==> src/rtl/sega_pad_scanner.sv <==
// sega_pad_scanner: scans a Sega 3/6-button pad and publishes button status and pad type once per frame
module sega_pad_scanner #(
   parameter int STEP_DIV   = 500,
   parameter int IDLE_STEPS = 200
) (
   input  logic        clk,
   input  logic        reset,
   input  logic [5:0]  sj,
   output logic        sel,
   output logic [11:0] status,
   output logic [1:0]  pad_type,
   output logic        frame_done
);
   localparam int PW = $clog2(STEP_DIV);
   localparam int IW = $clog2(IDLE_STEPS + 1);
   typedef enum logic [3:0] {IDLE, P0, P1, P2, P3, P4, P5, P6, P7} state_t;
   state_t          state, nxt;
   logic [5:0]      sync1, sync2, s;
   logic [PW-1:0]   pre;
   logic [IW-1:0]   idle_cnt;
   logic [11:0]     shadow;
   logic            present, six, tick;
   assign s = ~sync2;
   // two-flop synchronizer for the asynchronous pad lines, idling at released (all high)
   always_ff @(posedge clk or posedge reset)
      if (reset) {sync2, sync1} <= '1;
      else {sync2, sync1} <= {sync1, sj};
   // step prescaler; it wraps on the tick, which is also the only edge the state can change on
   always_ff @(posedge clk or posedge reset)
      if (reset) pre <= '0;
      else pre <= tick ? '0 : pre + 1'b1;
   // tick marks the last clk edge of a step; nxt is the state entered on that edge
   always_comb begin
      tick = pre == PW'(STEP_DIV - 1);
      nxt = (state == P7) ? IDLE :
            (state == IDLE) ? ((idle_cnt == IW'(IDLE_STEPS - 1)) ? P0 : IDLE) :
            state_t'(state + 4'd1);
   end
   // protocol FSM: drives sel, samples the pad at the end of each step, commits the frame in P7
   always_ff @(posedge clk or posedge reset)
      if (reset) begin
         state      <= IDLE;
         idle_cnt   <= '0;
         sel        <= 1'b1;
         shadow     <= '0;
         present    <= 1'b0;
         six        <= 1'b0;
         status     <= '0;
         pad_type   <= 2'b00;
         frame_done <= 1'b0;
      end else begin
         frame_done <= 1'b0;
         if (tick) begin
            state    <= nxt;
            sel      <= nxt inside {IDLE, P0, P2, P4, P6};
            idle_cnt <= (state == IDLE && nxt == IDLE) ? idle_cnt + 1'b1 : '0;
            case (state)
               IDLE: if (nxt == P0) begin
                  present <= 1'b0;
                  six     <= 1'b0;
               end
               P0: shadow[5:0] <= s;
               P1: begin
                  present     <= &s[3:2];
                  shadow[7:6] <= s[5:4];
               end
               P5: six <= &s[3:0];
               P6: shadow[11:8] <= six ? s[3:0] : 4'h0;
               P7: begin
                  status     <= !present ? 12'h000 : six ? shadow : {4'h0, shadow[7:0]};
                  pad_type   <= !present ? 2'b00 : six ? 2'b10 : 2'b01;
                  frame_done <= 1'b1;
               end
               default: ;
            endcase
         end
      end
endmodule

==> config.mk <==
export PLATFORM = asap7
export DESIGN_NAME = sega_pad_scanner
export DESIGN_NICKNAME = d
export VERILOG_FILES = /design/src/rtl/sega_pad_scanner.sv
export SDC_FILE = /design/constraint.sdc
export NUM_CORES = 1
export LEC_CHECK = 0
export ABC_AREA = 1
export BUFFER_PORTS_ARGS = -buffer_cell BUFx2_ASAP7_75t_R
export CAP_MARGIN = 20
export CORE_UTILIZATION = 50
export CORNER = BC
export CTS_CLUSTER_SIZE = 28
export DETAILED_ROUTE_END_ITERATION = 8
export PLACE_DENSITY_LB_ADDON = 0.1
export SETUP_SLACK_MARGIN = 30.0
export SLEW_MARGIN = 10
export SYNTH_ARGS = -nofsm -noshare
export SYNTH_HDL_FRONTEND = slang
export SYNTH_SLANG_ARGS = --single-unit
==> constraint.sdc <==
# times in ps, capacitances in fF
create_clock -name clk -period 230 [get_ports clk]
set_input_delay 0 -clock clk [delete_from_list [all_inputs] [get_ports clk]]
set_output_delay 0 -clock clk [all_outputs]
set_load 10 [all_outputs]
## Word-level counts from Yosys, hierarchy flattened

Cells that the tools add are included.

| cells by class | value |
|---|---|
| add/subtract/negate cells | 3 |
| eq/ne operators | 12 |
| mux-type cells | 15 |
| bitwise operators | 1 |
| reduce and logical (&&, ||, !) cells | 14 |

Operators by type and width:

| kind | count |
|---|---|
| $mux W12 | 2 |
| $eq A4 B3 Y1 const B | 4 |
| $mux W4 | 3 |
| $reduce_and A2 Y1 | 5 |
| $add A9 B1 Y9 const B | 1 |
| $eq A9 B9 Y1 const B | 1 |
| $mux W9 | 1 |
| $add A8 B1 Y8 const B | 1 |
| $eq A4 B1 Y1 const B | 2 |
| $eq A4 B2 Y1 const B | 2 |
| $eq A8 B8 Y1 const B | 1 |
| $logic_not A4 Y1 | 2 |
| $mux W8 | 1 |
| $not A6 Y6 | 1 |
| $reduce_and A3 Y1 | 2 |
| $reduce_bool A5 Y1 | 1 |
| $add A4 B1 Y4 const B | 1 |
| $eq A4 B4 Y1 const B | 1 |
| $mux W1 | 4 |
| $mux W2 | 2 |
| $pmux W1 S2 | 2 |
| $reduce_and A4 Y1 | 1 |
| $reduce_bool A2 Y1 | 2 |
| $ne A2 B1 Y1 const B | 1 |
| $logic_and A1 B1 Y1 | 1 |

| storage, ports and cells | value |
|---|---|
| bits in registers | 63 |
| input port bits | 8 |
| word-level logic and storage cells | 59 |

## Depth between registers and ports, before layout

Gate-level depths: netlist (run 1).

| logic depth | value |
|---|---|
| depth in word-level cells | 7 |
| depth in mapped cells | 8 |
| mapped depth without buffers | 7 |

## Least setup slack after synthesis (run 1)

No wires, ideal clock.

| path | value |
|---|---|
| path type | reg-to-reg |
| start point | register state[2] |
| end point | register pad_type[0] |
| arrival time | 161.1 ps |
| required time | 214.5 ps |
| slack | 53.4 ps |
| cell stages (with the launch flop) | 8 |
| period minus slack after synthesis | 176.6 ps |
| cell sequence | DFFASRHQNx1 > INVx1 > NOR2x1 > AND2x4 > NAND2x2 > BUFx12f > NAND2x2 > OAI21x1 |

| between the ends | value |
|---|---|
| cells in the longest elaborated chain, start to end | 2 |

RTL lines:

| element | RTL line | RTL |
|---|---|---|
| start, declared | 17 | `state_t state, nxt;` |
| start signal, assigned | 54 | `state <= nxt;` |
| $eq A4 B4 Y1 | 57 | `case (state)` |
| $reduce_and A2 Y1 (no line) | n/a |  |
| end signal, assigned | 71 | `pad_type <= !present ? 2'b00 : six ? 2'b10 : 2'b01;` |
| end, declared | 11 | `output logic [1:0] pad_type,` |

No other way between the ends.
A chain may end at the register's enable or synchronous reset.

## Worst setup path in the final report (run 1)

| path | value |
|---|---|
| start point | register state[3] |
| end point | register present |

| between the ends | value |
|---|---|
| cells in the longest elaborated chain, start to end | 6 |
| elaborated cells on any way between the ends | 11 |
| classes of those cells | 1 x add/sub; 4 x eq/ne; 3 x mux; 3 x reduce/logical |

RTL lines:

| element | RTL line | RTL |
|---|---|---|
| $add A4 B1 Y4 or $logic_not A4 Y1 (tied branches) | 37, 36, 57 |  |
| $mux W4 | 36 | `(state == IDLE) ? ((idle_cnt == IW'(IDLE_STEPS - 1)) ? P0 : IDLE) :` |
| $mux W4 | 35 | `nxt = (state == P7) ? IDLE :` |
| $eq A4 B1 Y1 | 58 | `IDLE: if (nxt == P0) begin` |
| $ne A2 B1 Y1 (no line) | n/a |  |
| $reduce_and A3 Y1 (no line) | n/a |  |
| end signal, assigned | 64 | `present <= &s[3:2];` |
| end, declared | 22 | `logic present, six, tick;` |

Several ways; a longest one is shown, not always the timed one.

==> qor.yml, run 1 <==
num_antenna_cells: 0
p_per_area_nw_per_um2: 9040
crit_path_end_kind: "register"
cts_root_buf: "BUFx2"
peakVddDrop_mv: 3.14
fp.dieW_um: 11.9
cts_num_sinks: 63
syn_inst: 329
worstSkewPairLatency_ps: 48
slowest_stage: "DFFASRHQNx1"
core.rowCount: 36
clk_pin_slew_ps: 29
setup-tns-final_ps: 0
fin_crit_sh_pct: 84.3
fin_nets: 476
drt_iter0_markers: 71
gp_congestion: 0.532
first_pass_iters: 4
grt_first_pass_wirelength_um: 1300
wl_per_cell_um: 1.40
core_um2: 96.1
drive_above_1_share_pct: 30.4
syn-cell-area_um2: 49.3
min_path_type: "in2async"
min_period_ps: 194
start_util_pct: 51.3
drc: 0
nFillCells: 509
p_leak_nw: 30.5
ant_nets: 0
grt_max_degree: 38
seq_area_frac_synth_pct: 48.4
final_max_slew_viol_count: 0
io_buffer_count: 23
max_stage_delay_ps: 61
ios: 24
hold_viol: 0
regArea_um2: 23.9
final_common_cell: "BUFx2"
multiInputGateArea_um2: 21.8
criticalPathCategory: "reg2reg"
dieArea_um2: 142
drv_cap: 0
worst_ep_required_time_ps: 264
syn_to_final_growth_pct: 22.6
worstPathArrival_ps: 228
vias: 3027
clock_path_buffers: 2
tritoncts: "done"
h-tree-depth: 3
ys_warn_count: 1
grt_overflow: 0
fmax_mhz: 5160
vias_per_cell: 5.55
synth-seq-cells: 63
crit_path_frequent_cell: "NAND2x2"
status: "finished clean"
cp_cell_sequence: "NAND2x2, INVx3, AND2x2, NAND2x2, NOR2x1, AOI21x1"
worst_slew_pin_slew_ps: 136
numCtsBuffers: 9
wl_um: 763
layout_common_cells: "64 x BUFx2, 63 x DFFASRHQNx1, 63 x TIEHIx1"
first_global_vias: 2950
ys_types: 25
postLayoutCoreUtil_pct: 62.9
worst_setup_path_start_kind: "register"
grt.total_usage_pct: 7.24
rsz0062_at_grt: "no"
holdWs_ps: 5.89
critPathMaxFanout: 8
setup_viol: 0
hpwl_um: 561
postSynthAreaPerCell_um2: 0.150
slew_headroom_pct: 57.4
skew_ps: 4.63
fp.dieH_um: 11.9
synthesized netlist by cell type (all sizes together):
master      n  area [um^2]
AND2       16         1.46
NOR3        7         1.12
OA21        3        0.306
BUF         5        0.816
XOR2        4        0.642
INV        65         2.93
NOR2       39         3.65
TIEHI       1       0.0437
NAND2      52         5.77
AND4        1        0.102
AO21       10        0.875
AND3        5        0.437
OAI21      34         3.97
DFFASRHQN  63         23.9
AOI21      15         1.75
NAND3       8         1.41
OAI22       1        0.146
where the power goes:
| group | internal, mW | switching, mW |
|---|---|---|
| Clock | 0.0761 | 0.181 |
| Combinational | 0.0127 | 0.0229 |
| Sequential | 0.250 | 0.00362 |
per-layer routing:
metal | vias up | global-route usage (%) | share of wire, % | wire [um]
M2 | 1680 | 16.2 | 39 | 295
M4 | 19 | 2.19 | 7.7 | 59
M3 | 109 | 14.8 | 51 | 389
M7 | - | 0 | 0 | 0
M1 | 1219 | - | - | -
M6 | 0 | 0 | 0 | 0
M5 | 0 | 2.41 | 2.4 | 18
cell type report:
class / instances / share of cell area [%]
clock buffer: 9 / 1.09
clock inverter: 7 / 1.45
inverter: 65 / 4.87
multi-input combinational: 195 / 36.0
sequential: 63 / 39.5
tap: 72 / 3.47
tie: 63 / 4.56
timing repair buffer: 71 / 9.09
final timing paths:
| kind | from | to | slack [ps] | cells after the start |
|---|---|---|---|---|
| worst max-delay path | state[3] | present | 36 | 6 |
| worst min-delay path | reset | shadow[3] | 6 | 4 |
| worst max register to register | state[3] | present | 36 | 6 |
| worst min register to register | sync1[2] | sync2[2] | 29 | 1 |
| max in group asynchronous | reset | idle_cnt[5] | 153 | 5 |
| min in group clk | sj[1] | sync1[1] | 8 | 6 |
cells by family after synthesis:
family                    Yosys count  synth area share, %
and+or+nand+nor                   128                 28.3
buffers and inverters              70                 7.60
AOI/OAI and AO/OA                  63                 14.3
DFF                                63                 48.4
xor gates and xnor gates            4                 1.30
other                               1               0.0887
worst max-delay path: cells and delay by family, from the launching register on:
kind            cells  cell delay, ps
simple gates        4              84
flops               1              61
buf+inv             1              20
compound gates      1              10
stage by stage:
step,total power [mW],std cells,cell area [um^2],setup slack (ps)
2_1_floorplan,0.280,391,52.0,49.7
3_3_place_gp,0.285,489,55.8,32.5
3_5_place_dp,0.286,489,55.8,30.9
4_1_cts,0.547,539,59.9,30.3
5_1_grt,0.565,545,60.5,30.2
6_report,0.547,545,60.5,36.0
state kept, by name, summed over array words and instances, names as in the netlist:
register	flops
sel	1
frame_done	1
sync1	6
six	1
present	1
pad_type	2
status	12
sync2	6
pre	9
state	4
idle_cnt	8
shadow	12
what timing repair did:
item,CTS,global route
setup buffers,2,6
endpoints found under the hold margin,41,0
gates cloned,0,0
hold buffers,32,0
pin swaps,1,3
resized for setup,1,2
setup endpoints to repair,3,14
Note: power is estimated with default switching activity, not from simulation.
==> inputs of run 2 (changes only) <==
Settings changed: ABC_AREA 1 to 0.
Clock period 230 ps to 200 ps, I/O delays scaled along.
==> run 2 against run 1 <==
Clock power increased by 46%. Clock-buffer cell count grew 4. Sequential share of layout area rose by 1.4 points. Largest power group unchanged.
==> qor.yml, run 2 <==
ant_nets: 0
core.rowCount: 33
fp.dieW_um: 11.3
min_path_type: "in2async"
cts_num_sinks: 63
setup_viol: 0
first_global_vias: 2977
tritoncts: "done"
drive_above_1_share_pct: 38.4
drc: 0
top_regs: "shadow: 12 flops, status: 12 flops, pre: 9 flops"
postSynthAreaPerCell_um2: 0.159
drv_cap: 0
fp.dieH_um: 11.3
critPathMaxFanout: 3
worstSkewPairLatency_ps: 46
ys.flop_type: "DFFASRHQNx1"
syn-cell-area_um2: 42.9
status: "finished clean"
grt_use_m4_pct: 2.58
syn_to_final_growth_pct: 36.3
m2_usage_pct: 16.8
grt_max_degree: 18
holdWs_ps: 6.77
final_common_cell: "BUFx2"
worst_ep_required_time_ps: 233
io_buffer_count: 23
r2r_start: "pre[0]"
regArea_um2: 23.9
nFillCells: 425
syn_inst: 269
fin_crit_sh_pct: 92.3
start_util_pct: 52.4
min_period_ps: 185
dieArea_um2: 127
core_um2: 81.8
worstPathArrival_ps: 218
vias_per_cell: 6.07
grt_overflow: 0
wl_per_cell_um: 1.55
peakVddDrop_mv: 3.27
cts_root_buf: "BUFx2"
grt_first_pass_wirelength_um: 1330
place_area_um2: 50.4
synth.area.top_cells: "DFFASRHQNx1 56%, OAI21x1 5.2%, OR4x1 4.5%, INVx1 4.4%, AO21x1 2.4%"
postSynth.asyncResetShare_pct: 100
synth_area_leader_cell: "DFFASRHQNx1"
clk_pin_slew_ps: 26
grtUsagem3_pct: 18.1
vias: 3133
worst_slew_pin_slew_ps: 78.4
drt_iter0_markers: 62
hpwl_um: 532
crit_path_end_kind: "register"
num_antenna_cells: 0
gp_congestion: 0.567
ys_types: 32
synthTopCellsByCount: "63 x DFFASRHQNx1, 43 x INVx1, 19 x OAI21x1, 19 x OR4x1, 12 x AO21x1"
p_leak_nw: 32.8
numCtsBuffers: 9
worst_setup_path_start_kind: "register"
skew_ps: 3.95
wl_um: 800
final_max_slew_viol_count: 0
first_pass_iters: 4
multiInputGateArea_um2: 16.6
yosysMostFrequentCell: "DFFASRHQNx1"
fin_nets: 453
setup-tns-final_ps: 0
fmax_mhz: 5420
fin_ws_ps: 15.4
rsz0062_at_grt: "yes"
post-route-cell-area_um2: 58.4
grt.total_usage_pct: 8.25
cp-startpoint: "pre[0]"
slew_headroom_pct: 75.5
clock_path_buffers: 2
place_ws_ps: 13.9
layout_common_cells: "66 x BUFx2, 63 x DFFASRHQNx1, 63 x TIEHIx1"
ys_warn_count: 1
seq_area_frac_synth_pct: 55.7
h-tree-depth: 3
synth_top_area_share_pct: 55.7
criticalPathCategory: "reg2reg"
synth-seq-cells: 63
busiest_layer: "M3"
p_per_area_nw_per_um2: 12100
hold_viol: 0
ios: 24
run 2: cell count changes in the layout (fill, tap and decap cells not counted), moves of 17 or more:
cell,before,now
NAND2x1,30,8
INVx1,59,42
NAND2x2,22,2
BUFx3,14,50
NOR2x1,34,3
OR4x1,0,19
run 2: power by group:
group	internal [mW]	switching [mW]	leakage (nW)
clock network	0.192	0.182	1.41
logic	0.0157	0.0270	24.8
registers	0.288	0.00262	6.60
run 2: layout make-up:
type	instances	share of cell area [%]
Tie cell	63	4.72
Tap cell	66	3.29
Timing Repair Buffer	114	16.3
Multi-Input combinational cell	151	28.5
Inverter	43	3.24
Sequential cell	63	40.9
Clock inverter	3	0.424
Clock buffer	13	2.62
run 2: final timing paths:
path,cells after the start,endpoint,slack (ps)
setup reg to reg,5,pre[8],15
max in group asynchronous,6,idle_cnt[1],141
setup / recovery,5,pre[8],15
hold reg to reg,1,sync2[1],29
hold / removal,5,sync1[5],7
min in group clk,6,sync1[0],10
run 2: timing repair:
action / 4_1_cts / 5_1_grt
hold endpoints to repair: 30 / 0
gates resized for setup: 5 / 5
pin swaps: 15 / 12
endpoints found under the setup margin: 42 / 46
gates cloned: 0 / 1
hold buffers: 34 / 0
setup buffers: 24 / 9
run 2: logic make-up (layout without fill, tap and decap cells):
logic type	Yosys count	count (layout)	share of synthesized area, %
AOI/OAI and AO/OA	54	54	14.2
DFF	63	63	55.7
buffers and inverters	54	173	6.63
xor gates and xnor gates	6	6	2.24
other	1	63	0.102
and+or+nand+nor	91	91	21.1
run 2: critical path: stages, from the launching register on:
cell,delay (ps)
DFFASRHQNx1,46
BUFx3,19
OR5x1,36
OR4x1,29
XOR2x2,26
AND2x2,14
run 2: metrics by stage:
step | total power [mW] | util, % | instances
2_1_floorplan | 0.320 | - | 331
3_3_place_gp | 0.327 | 61.7 | 432
3_5_place_dp | 0.327 | 61.7 | 432
4_1_cts | 0.706 | 70.1 | 506
5_1_grt | 0.726 | 71.4 | 516
6_report | 0.707 | 71.4 | 516
run 2: routing by layer:
layer | wire length, um | share of wire (%)
M5 | 22 | 2.8
M6 | 0 | 0
M4 | 73 | 9.1
M2 | 270 | 34
M3 | 434 | 54
M7 | 0 | 0
==> inputs of run 3 (changes only) <==
Settings changed: ABC_AREA 0 to 1.
==> run 3 against run 2 <==
Wire length up 4.8%. Hold slack gained 0.81 ps. Die area rose by 12%. Final cell count rose by 12%. Fmax grew 6.7%. Clock skew rose by 0.21 ps. Utilization shrank 4.1 points. Critical path type unchanged.
==> qor.yml, run 3 (synthesis results as in run 1) <==
setup_viol: 0
slew_headroom_pct: 79.1
first_pass_iters: 3
top_regs: "shadow: 12 flops, status: 12 flops, pre: 9 flops"
h-tree-depth: 3
drive_above_1_share_pct: 37.7
crit_path_end_kind: "register"
vias: 3165
final_cells: 576
numCtsBuffers: 9
layout_common_cells: "67 x BUFx2, 63 x DFFASRHQNx1, 63 x TIEHIx1"
ant_nets: 0
grt_first_pass_wirelength_um: 1410
worstSkewPairLatency_ps: 46
placedCellCount: 491
peakVddDrop_mv: 3.83
first_global_vias: 3173
core_um2: 96.1
power_mw: 0.653
fp.dieH_um: 11.9
critPathMaxFanout: 8
rsz0062_at_grt: "yes"
place_ws_ps: 11.9
fin_ws_ps: 27.0
clk_pin_slew_ps: 26
grt_max_degree: 26
multiInputGateArea_um2: 23.0
vias_per_cell: 5.49
p_leak_nw: 36.7
fin_nets: 507
gp_congestion: 0.537
hold_viol: 0
cts_num_sinks: 63
regArea_um2: 23.9
criticalPathCategory: "reg2reg"
worst_slew_pin_slew_ps: 66.7
nFillCells: 525
status: "finished clean"
tritoncts: "done"
final_max_slew_viol_count: 0
cts_root_buf: "BUFx2"
fmax_mhz: 5780
syn_to_final_growth_pct: 31.2
min_period_ps: 173
io_buffer_count: 23
wl_per_cell_um: 1.45
drv_cap: 0
dieArea_um2: 142
clock_path_buffers: 2
ios: 24
timing.rr.end: "idle_cnt[5]"
drt_iter0_markers: 42
grt.total_usage_pct: 7.95
fp.dieW_um: 11.9
rrSetupSlack_ps: 27
core.rowCount: 36
setup-tns-final_ps: 0
wl_um: 838
start_util_pct: 51.3
skew_ps: 4.16
grt_overflow: 0
r2r_start: "pre[6]"
fin_crit_sh_pct: 86.5
reg2regPathDepth: 7
final_common_cell: "BUFx2"
worst_ep_required_time_ps: 234
p_per_area_nw_per_um2: 10100
worst_setup_path_start_kind: "register"
min_path_type: "in2async"
worstPathArrival_ps: 207
num_antenna_cells: 0
postLayoutCoreUtil_pct: 67.4
drc: 0
hpwl_um: 581
-- run 3: area by class of cell --
class / instances / area share (%)
Multi-Input combinational cell: 196 / 35.5
Clock inverter: 4 / 0.518
Clock buffer: 12 / 1.76
Sequential cell: 63 / 36.9
Timing Repair Buffer: 101 / 13.2
Inverter: 65 / 4.62
Tap cell: 72 / 3.24
Tie cell: 63 / 4.26
-- run 3: repair_timing --
item	in CTS	in global routing
pin swaps	15	22
hold endpoints to repair	31	0
endpoints found under the setup margin	41	46
gates resized for setup	14	5
setup buffers	23	11
cloned	1	0
hold buffers	34	0
-- run 3: worst max-delay path by stage --
stage | slack (ps) | endpoint | from | depth (start not counted)
2_1_floorplan | 24 | pad_type[0] | pre[4] | 7
3_3_place_gp | 14 | state[2] | pre[4] | 6
3_5_place_dp | 12 | six | pre[4] | 7
4_1_cts | 23 | pad_type[0] | pre[5] | 7
5_1_grt | 22 | pad_type[0] | pre[4] | 7
6_report | 27 | idle_cnt[5] | pre[6] | 7
-- run 3: routing by layer --
metal / part of all wire, % / routed length [um] / GRT usage [%] / vias to the layer above
M7: 0 / 0 / 0 / -
M6: 0 / 0 / 0 / 0
M5: 2.0 / 17 / 2.05 / 0
M4: 8.4 / 70 / 2.79 / 19
M3: 54 / 452 / 17.0 / 133
M2: 35 / 297 / 17.0 / 1733
M1: - / - / - / 1280
-- run 3: critical path: stages, from the launching register on --
cell         delay [ps]
DFFASRHQNx1          51
NOR2x2               20
NAND2x2              15
NOR2x2               13
NAND2x2              15
BUFx6f               19
AO21x1               12
AND2x2               14
-- run 3: power breakdown --
part / total (mW) / leakage, nW / switching, mW / internal [mW]
Sequential: 0.292 / 6.60 / 0.00428 / 0.288
Clock: 0.318 / 1.06 / 0.184 / 0.134
Combinational: 0.0428 / 29.1 / 0.0272 / 0.0156
Total: 0.653 / 36.7 / 0.216 / 0.438
-- run 3: per-stage QoR --
step	instance area, um^2	hold slack [ps]
2_1_floorplan	52.2	-9.97
3_3_place_gp	56.3	1.09
3_5_place_dp	56.3	1.14
4_1_cts	63.4	5.11
5_1_grt	64.7	4.84
6_report	64.7	7.58
